**src/rtl/btn_debouncer_mc.sv**
```systemverilog
// Multi-channel button debouncer: 2-FF sync, shared tick prescaler, per-channel press/release pulses.
// Optional hold auto-repeat is compiled in when BTN_AUTOREPEAT_EN is defined.
module btn_debouncer_mc #(
    parameter int CH           = 4,
    parameter int DIV          = 8,
    parameter int N            = 3,
    parameter int REPEAT_DELAY = 4,
    parameter int REPEAT_RATE  = 2
) (
    input  logic          clk,
    input  logic          rst_n,
    input  logic [CH-1:0] btn_raw,
    output logic [CH-1:0] btn_level,
    output logic [CH-1:0] press_pulse,
    output logic [CH-1:0] release_pulse,
    output logic [CH-1:0] repeat_pulse
);

    localparam int DW = (DIV > 1) ? $clog2(DIV) : 1;
    localparam int CW = $clog2(N + 1);
    localparam logic [DW-1:0] DIV_LAST = DW'(DIV - 1);
    localparam logic [CW-1:0] CNT_LAST = CW'(N - 1);

    if (CH < 1 || DIV < 1 || N < 1 || REPEAT_DELAY < 1 || REPEAT_RATE < 1) begin : g_param_check
        $error("btn_debouncer_mc: all parameters must be >= 1");
    end

    logic [CH-1:0] r_sync1;
    logic [CH-1:0] r_sync2;
    logic [CH-1:0] r_level;
    logic [CH-1:0] r_press;
    logic [CH-1:0] r_release;
    logic [DW-1:0] r_div;
    logic [CW-1:0] r_cnt [CH];
    logic          w_tick;
    logic [CH-1:0] w_accept;

    assign w_tick = (r_div == DIV_LAST);

    always_ff @(posedge clk or negedge rst_n) begin
        if (!rst_n) begin
            r_sync1 <= '0;
            r_sync2 <= '0;
            r_div   <= '0;
        end else begin
            r_sync1 <= btn_raw;
            r_sync2 <= r_sync1;
            r_div   <= w_tick ? '0 : r_div + 1'b1;
        end
    end

    // A channel accepts its new level on the tick that completes N differing samples.
    always_comb begin
        w_accept = '0;
        for (int i = 0; i < CH; i++) begin
            w_accept[i] = w_tick && (r_sync2[i] != r_level[i]) && (r_cnt[i] == CNT_LAST);
        end
    end

    always_ff @(posedge clk or negedge rst_n) begin
        if (!rst_n) begin
            r_level   <= '0;
            r_press   <= '0;
            r_release <= '0;
            for (int i = 0; i < CH; i++) begin
                r_cnt[i] <= '0;
            end
        end else begin
            r_press   <= '0;
            r_release <= '0;
            for (int i = 0; i < CH; i++) begin
                if (w_tick) begin
                    if (w_accept[i]) begin
                        r_level[i]   <= r_sync2[i];
                        r_cnt[i]     <= '0;
                        r_press[i]   <= r_sync2[i];
                        r_release[i] <= ~r_sync2[i];
                    end else if (r_sync2[i] != r_level[i]) begin
                        r_cnt[i] <= r_cnt[i] + 1'b1;
                    end else begin
                        r_cnt[i] <= '0;
                    end
                end
            end
        end
    end

    assign btn_level     = r_level;
    assign press_pulse   = r_press;
    assign release_pulse = r_release;

`ifdef BTN_AUTOREPEAT_EN
    localparam int HW = $clog2(REPEAT_DELAY + 1);
    localparam int RW = $clog2(REPEAT_RATE + 1);
    localparam logic [HW-1:0] HOLD_LAST = HW'(REPEAT_DELAY - 1);
    localparam logic [HW-1:0] HOLD_MAX  = HW'(REPEAT_DELAY);
    localparam logic [RW-1:0] RATE_LAST = RW'(REPEAT_RATE - 1);

    logic [HW-1:0] r_hold [CH];
    logic [RW-1:0] r_rate [CH];
    logic [CH-1:0] r_repeat;

    // Hold counter saturates at REPEAT_DELAY; the rate counter then paces later repeats.
    always_ff @(posedge clk or negedge rst_n) begin
        if (!rst_n) begin
            r_repeat <= '0;
            for (int i = 0; i < CH; i++) begin
                r_hold[i] <= '0;
                r_rate[i] <= '0;
            end
        end else begin
            r_repeat <= '0;
            for (int i = 0; i < CH; i++) begin
                if (w_accept[i]) begin
                    r_hold[i] <= '0;
                    r_rate[i] <= '0;
                end else if (w_tick && r_level[i]) begin
                    if (r_hold[i] != HOLD_MAX) begin
                        r_hold[i] <= r_hold[i] + 1'b1;
                        if (r_hold[i] == HOLD_LAST) begin
                            r_repeat[i] <= 1'b1;
                        end
                    end else if (r_rate[i] == RATE_LAST) begin
                        r_rate[i]   <= '0;
                        r_repeat[i] <= 1'b1;
                    end else begin
                        r_rate[i] <= r_rate[i] + 1'b1;
                    end
                end
            end
        end
    end

    assign repeat_pulse = r_repeat;
`else
    assign repeat_pulse = '0;
`endif

endmodule

```
**config.mk**
```make
export PLATFORM = ihp-sg13g2
export DESIGN_NAME = btn_debouncer_mc
export DESIGN_NICKNAME = d
export VERILOG_FILES = /design/src/rtl/btn_debouncer_mc.sv
export SDC_FILE = /design/constraint.sdc
export NUM_CORES = 1
export LEC_CHECK = 0
export BUFFER_PORTS_ARGS = -buffer_cell sg13g2_buf_2
export CAP_MARGIN = 20
export CORE_MARGIN = 20
export CORE_UTILIZATION = 42
export CTS_CLUSTER_SIZE = 7
export DETAILED_ROUTE_END_ITERATION = 7
export GPL_TIMING_DRIVEN = 0
export PLACE_DENSITY = 0.67
export SYNTH_ARGS = -nofsm -noshare
export SYNTH_HDL_FRONTEND = slang
export SYNTH_SLANG_ARGS = --single-unit
```
**constraint.sdc**
```tcl
create_clock -name clk -period 1 [get_ports clk]
set_input_delay 0.1 -clock clk [delete_from_list [all_inputs] [get_ports clk]]
set_output_delay 0.1 -clock clk [all_outputs]
set_load 0.01 [all_outputs]
```
* Word level (Yosys, flattened, before mapping)
Index checks and enable logic that the tools add are counted.
** Storage, ports and cells
- Register bits after elaboration :: 31
- Bits of input ports :: 6
- Output and inout bits :: 16
- Word-level logic and storage cells :: 68
** Operators by class
- Add/sub/neg operators :: 5
- Equal/unequal tests :: 9
- Muxes and demuxes :: 25
- Bitwise gates (word level) :: 4
- Reductions and logical operators :: 12
** Operators with widths (count)
- $mux 1 :: 16
- $mux 2 :: 8
- $add 2x1->2 const B :: 4
- $eq 2x2->1 const B :: 4
- $logic_and 1x1->1 :: 8
- $reduce_and 2->1 :: 4
- $ne 1x1->1 :: 4
- $not 1->1 :: 4
- $add 3x1->3 const B :: 1
- $eq 3x3->1 const B :: 1
- $mux 3 :: 1

* Logic depth before layout (Yosys ltp)
Gate-level depths: netlist of run 1.
- Depth in word-level cells :: 5
- Gate-level depth with buffers :: 4
- Mapped depth without buffers :: 3

* Worst setup path before layout of run 1
OpenSTA, ideal clock, no wires.
- Path type :: flip-flop to flip-flop
- Start :: register r_div[0]
- End :: register r_cnt[5] in the netlist's numbering
- Setup time :: 0.117 ns
- Arrival time :: 0.651 ns
- Data required time :: 0.883 ns
- Slack :: 0.232 ns
- Cell stages (with the launch flop) :: 5
- Path buffers :: 1
- Period minus slack after synthesis :: 0.768 ns
- Path through :: dfrbpq_1 -> nand3_1 -> buf_4 -> nor3_2 -> a21o_1
** Between the ends
- Word-level cells in the longest chain between the ends :: 4
** Ends and longest elaborated chain
- start: declaration :: line 33 : logic [DW-1:0] r_div;
- start signal: assignment :: line 48 : r_div <= w_tick ? '0 : r_div + 1'b1;
- $eq 3x3->1 (*) :: line 38 : assign w_tick = (r_div == DIV_LAST);
- $logic_and 1x1->1 (2 in series) :: line 56 : w_accept[i] = w_tick && (r_sync2[i] != r_level[i]) && (r_cnt[i] == CNT_LAST);
- $mux 2 :: line 73 : if (w_accept[i]) begin
- end signal: indexed assignment :: line 79 : r_cnt[i] <= r_cnt[i] + 1'b1;
- end: declaration :: line 34 : logic [CW-1:0] r_cnt [CH];
Mark *: on every way between the ends. The rest lies on a longest branch, timed or not.
A chain may end at the register's enable or synchronous reset.

* Final worst setup path of run 1
- Start :: register r_div[0]
- End :: register r_cnt[4] in the netlist's numbering
The elaborated chain is that of the path after synthesis.

==> run metrics, run 1 <==
Seq pwr share=71.4%; H-tree levels=3; Fin. Hold Viols=0; Routed Antenna Nets=0; Reg2Reg Capture Point=r_cnt[4]; origin of the critical flop-to-flop path=r_div[0]; clk_skew=3.310 ps; # setup viols final=0; Setup CP Type=reg -> reg; CTS buffer count=9; max-fanout violation count=0; Placer Congestion=0.4905; initial antenna violation count=0; Mapped Avg Cell Area=24.61 µm²; Setup TNS=0 ps; final slew viol count=0; DRT iter0 DRCs=30; PnR worst setup slack=100.1 ps; Comb pwr share=5.1%; Tot Pwr=2.512 mW; Area Growth Syn to Fin=20.51%; Starting Density=44.29%; row cnt=18; CTS Sinks=31; die area=12410 µm²; Total GRT Usage=3.626%; clock share of power=23.5%; sequential fraction of the synthesis area=70.93%; Syn Inst Count=87; DRC viols=0; io pins=22; ant diodes=0; Final nets=135; largest area contributor in the netlist=dfrbpq_1; Chip Width=111.4 µm; Synth area leaders=dfrbpq_1 (71%), mux2_1 (6.8%), nor3_1 (4.2%), xnor2_1 (3.4%), a21o_1 (2.4%); Internal=2.162 mW; peak fanout along the critical path=8; share of cells above drive strength 1=25.78%; Critical Path Most Common Cell=buf_4; synthesized cell area=2141 µm²; cell chosen for the clock root=buf_4; reg2reg setup slack=100 ps; RSZ-0062 raised after global routing=false; worst slew pin tran=213.6 ps; CTS max path bufs=2; critical path's largest stage delay=210 ps; WP buf/inv=2; IO Port Bufs=17; critical path's top delay family=simple AND/OR/NAND/NOR gates; Place WS=-46.00 ps; detailed-route wire length per cell=22.38 µm; status=finished, final reports clean; Arr. time, crit path=990 ps; Max VDD drop=5789 µV; Pleak=156.2 nW; most common library cell in the layout ignoring fill and taps=dfrbpq_1; hold_ws=167.8 ps; drt pass-1 iters=4; CTS clock-pin slew for the worst setup and hold paths=40 ps; relative slew slack=91.48%; CP Data Required Time=1090 ps; worst skew pair latency=210 ps; largest net degree at the start of global routing=9; die height=111.4 µm; Vias/cell=5.328; core area=4834 µm²; half-perimeter wire length after detailed placement=2092 µm; max-cap violation count=0; count of state elements after synthesis=31; first-pass GRT wire length=4622 µm; Synthesis Warnings=1; Cell Area, Placed=2361 µm²; total gr overflow=0; final period utilization=89.99%; fmax=1111 MHz; cell area after layout=2580 µm²; synth unique cells=16; vias in the first global route=719; post-synth top area share=70.93%; CTS tree=done; crit-path cells=nand3_1 > buf_4 > buf_4 > nor3_2 > mux2_1; P_sw=0.3497 mW; routed vias=682; Tap Count=0; Critical Path Slowest Stage Cell=dfrbpq_2; Startpoint Class=flip-flop; Switching Share=13.92%; crit end category=flip-flop; post-layout min period=899.9 ps; commonest non-fill, non-tap cells in the layout=dfrbpq_1 (29), buf_2 (17), buf_4 (11); pwr dens=973.7 nW/µm²; R2R depth=5; hold crit path type=in -> async; post-detailed-routing wire length=2865 µm
## worst max-delay path by stage
stage / startpoint / end / slack (ps) / cells past startpoint
after floorplan: r_div[0] / r_cnt[5] / 230 / 4
after global placement: r_div[0] / r_cnt[7] / 160 / 4
after detailed placement: r_div[0] / r_cnt[5] / -50 / 5
after CTS: r_div[0] / r_cnt[4] / 30 / 5
after global routing: r_div[0] / r_cnt[5] / 20 / 5
final: r_div[0] / r_cnt[4] / 100 / 5
## layout make-up
type	count	area (µm²)
Clock inverter	1	5.443
Timing Repair Buffer	28	277.6
Multi-Input combinational cell	41	522.5
Inverter	9	48.99
Fill cell	257	2253
Buffer	5	43.55
Sequential cell	31	1522
Tie cell	4	29.03
Clock buffer	9	130.6
## metrics by stage
stage	instances	utilization (%)
2_1_floorplan	90	-
3_3_place_gp	107	47.94
3_5_place_dp	113	48.84
4_1_cts	128	53.19
5_1_grt	128	53.38
6_report	128	53.38
## cells in the mapped netlist (all sizes together)
| library cell | n |
|---|---|
| and2 | 4 |
| inv | 9 |
| nand3b | 4 |
| nor3 | 12 |
| buf | 5 |
| mux2 | 8 |
| tielo | 1 |
| xor2 | 1 |
| nand3 | 1 |
| dfrbpq | 31 |
| and3 | 1 |
| nand2 | 1 |
| xnor2 | 5 |
| a21o | 4 |
## repair_timing
item | in CTS | in global routing
hold endpoints to repair | 4 | 0
hold buffers | 4 | 0
setup endpoints to repair | 5 | 4
pin swaps | 1 | 1
setup buffers | 1 | 0
resized for setup | 1 | 3
## worst reg2reg max path: cells and delay by family, from the launching register on
kind | cells | stage delay, ps
and+or+nand+nor | 2 | 240
DFF | 1 | 210
muxes | 1 | 120
buffers and inverters | 2 | 210
## flip-flops by register name, summed over array words and instances (netlist names)
name and count:
release_pulse 4, press_pulse 4, r_div 3, r_sync1 4, btn_level 4, r_sync2 4
r_cnt 8
## metal layers
metal / global-route usage (%) / vias up / routed length (µm)
Metal2: 9.277 / 284 / 1661
Metal1: - / 390 / -
Metal4: 0 / 0 / 13
Metal5: 0 / - / 0
Metal3: 5.695 / 8 / 1190
## cell families after synthesis
| logic type | share of synthesized area (%) |
|---|---|
| AOI/OAI and AO/OA | 2.373 |
| xor gates and xnor gates | 4.068 |
| buffers and inverters | 4.322 |
| DFF | 70.93 |
| muxes | 6.780 |
| other | 0.3390 |
| and+or+nand+nor | 11.19 |
## power groups by stage
stage                     registers [mW]  logic [mW]  clock network [mW]
after detailed placement            1.81       0.118                   0
after CTS                           1.79       0.129               0.610
after global placement              1.80       0.110                   0
after floorplan                     1.80      0.0681                   0
final                               1.79       0.127               0.591
after global routing                1.80       0.140               0.667
(Power assumes the default switching activity.)
==> run 2, diff against run 1 <==
Settings changed: CORE_MARGIN 20 to default, CORE_UTILIZATION 42 to 50, CTS_CLUSTER_DIAMETER from default to 30, PLACE_DENSITY 0.67 to 0.77.
==> run metrics, run 2 (synthesis results as in run 1) <==
status=finished, final reports clean; row cnt=16; Max VDD drop=7544 µV; IO Port Bufs=17; Pleak=101.7 nW; P_sw=0.3451 mW; vias in the first global route=762; initial antenna violation count=0; critical path's largest stage delay=220 ps; peak fanout along the critical path=8; die height=100.4 µm; Switching Share=14.68%; post-detailed-routing wire length=2887 µm; R2R depth=5; # setup viols final=0; filler cell count=189; Seq. cell area=1522 µm²; CTS clock-pin slew for the worst setup and hold paths=50 ps; Fin. Hold Viols=0; Crit path depth=5; pwr dens=930.5 nW/µm²; CTS max path bufs=2; CTS tree=done; hold crit path type=in -> async; worst skew pair latency=220 ps; most common library cell in the layout ignoring fill and taps=dfrbpq_1; share of cells above drive strength 1=25.78%; final period utilization=93.67%; critical path's top delay family=simple AND/OR/NAND/NOR gates; fin util=64.44%; max-fanout violation count=0; detailed-route wire length per cell=22.55 µm; Placer Congestion=0.4776; multi-input logic area=522.5 µm²; number of flip-flops in the largest register=8; RSZ-0062 raised after global routing=false; Starting Density=54.63%; Vias/cell=5.422; Metal4 routed WL=49 µm; post-layout min period=936.7 ps; total gr overflow=0; Area Growth Syn to Fin=17.97%; CTS buffer count=9; routed vias=694; Most flops, register=r_cnt; Comb pwr share=5.5%; relative slew slack=91.43%; drt pass-1 iters=4; DRC viols=0; first-pass GRT wire length=4744 µm; Arr. time, crit path=1030 ps; WP buf/inv=2; worst slew pin tran=214.9 ps; CP Data Required Time=1100 ps; io pins=22; DRT Metal2 WL=1690 µm; largest net degree at the start of global routing=9; Startpoint Class=flip-flop; Tap Count=0; crit end category=flip-flop; DRT iter0 DRCs=30; DR WL Metal3=1147 µm; CTS Sinks=31; Final nets=135; commonest non-fill, non-tap cells in the layout=dfrbpq_1 (29), buf_2 (27), inv_1 (10), nor3_1 (10), buf_1 (10); half-perimeter wire length after detailed placement=2164 µm; Critical Path Slowest Stage Cell=dfrbpq_2; max-cap violation count=0; crit-path cells=nand3_1 > buf_4 > buf_2 > nor3_2 > mux2_1; clk_skew=5.752 ps; cell chosen for the clock root=buf_2; Chip Width=100.4 µm; Routed Antenna Nets=0; core area=3919 µm²; Setup CP Type=reg -> reg; hold_ws=171.4 ps; Total GRT Usage=4.606%; ant diodes=0; final slew viol count=0; Seq pwr share=76.1%; Internal=2.005 mW; clock share of power=18.4%; fmax=1068 MHz; die area=10090 µm²; H-tree levels=3
-- run 2: metal layers --
metal	vias up	track usage [%]	share of wire (%)
Metal3	6	6.669	40
Metal2	300	12.47	59
Metal1	388	-	-
Metal5	-	0	0
Metal4	0	0	1.7
-- run 2: cell type report --
| cell class | instances | share of cell area (%) |
|---|---|---|
| inverter | 9 | 1.940 |
| clock inverter | 1 | 0.2155 |
| multi-input combinational | 41 | 20.69 |
| buffer | 5 | 1.724 |
| tie | 4 | 1.149 |
| sequential | 31 | 60.27 |
| timing repair buffer | 28 | 10.78 |
| clock buffer | 9 | 3.233 |
-- run 2: final timing paths --
| kind | startpoint | to | slack, ps |
|---|---|---|---|
| max | r_div[0] | r_cnt[6] | 60 |
| min | rst_n | r_cnt[1] | 170 |
| max reg2reg | r_div[0] | r_cnt[6] | 60 |
| min reg2reg | r_sync1[1] | r_sync2[1] | 200 |
| max in group asynchronous | rst_n | r_cnt[4] | 320 |
| min in group clk | r_sync1[1] | r_sync2[1] | 200 |
-- run 2: through the flow --
stage	area [µm²]	TNS [ps]	total power, mW	setup slack (ps)	cells
floorplan	2163	0	1.871	231.9	90
global placement	2317	0	1.912	157.7	107
detailed placement	2361	-203.1	1.929	-58.13	113
CTS	2522	0	2.366	24.61	128
global route	2526	0	2.424	24.11	128
finish	2526	0	2.350	63.26	128
-- run 2: power by group through the flow --
stage | clock (mW) | sequential, mW | combinational [mW]
6_report | 0.433 | 1.79 | 0.129
3_3_place_gp | 0 | 1.80 | 0.110
5_1_grt | 0.491 | 1.79 | 0.141
3_5_place_dp | 0 | 1.81 | 0.120
2_1_floorplan | 0 | 1.80 | 0.0681
4_1_cts | 0.449 | 1.79 | 0.131
-- run 2: worst reg2reg max path: stages, from the launching register on --
cell and delay, ps:
dfrbpq_2 220, nand3_1 130, buf_4 110, buf_2 120, nor3_2 110, mux2_1 120
-- run 2: what timing repair did --
item | CTS | global route
hold buffers | 4 | 0
setup buffers | 1 | 0
endpoints found under the hold margin | 4 | 0
resized for setup | 1 | 2
endpoints found under the setup margin | 5 | 4
pin swaps | 1 | 1
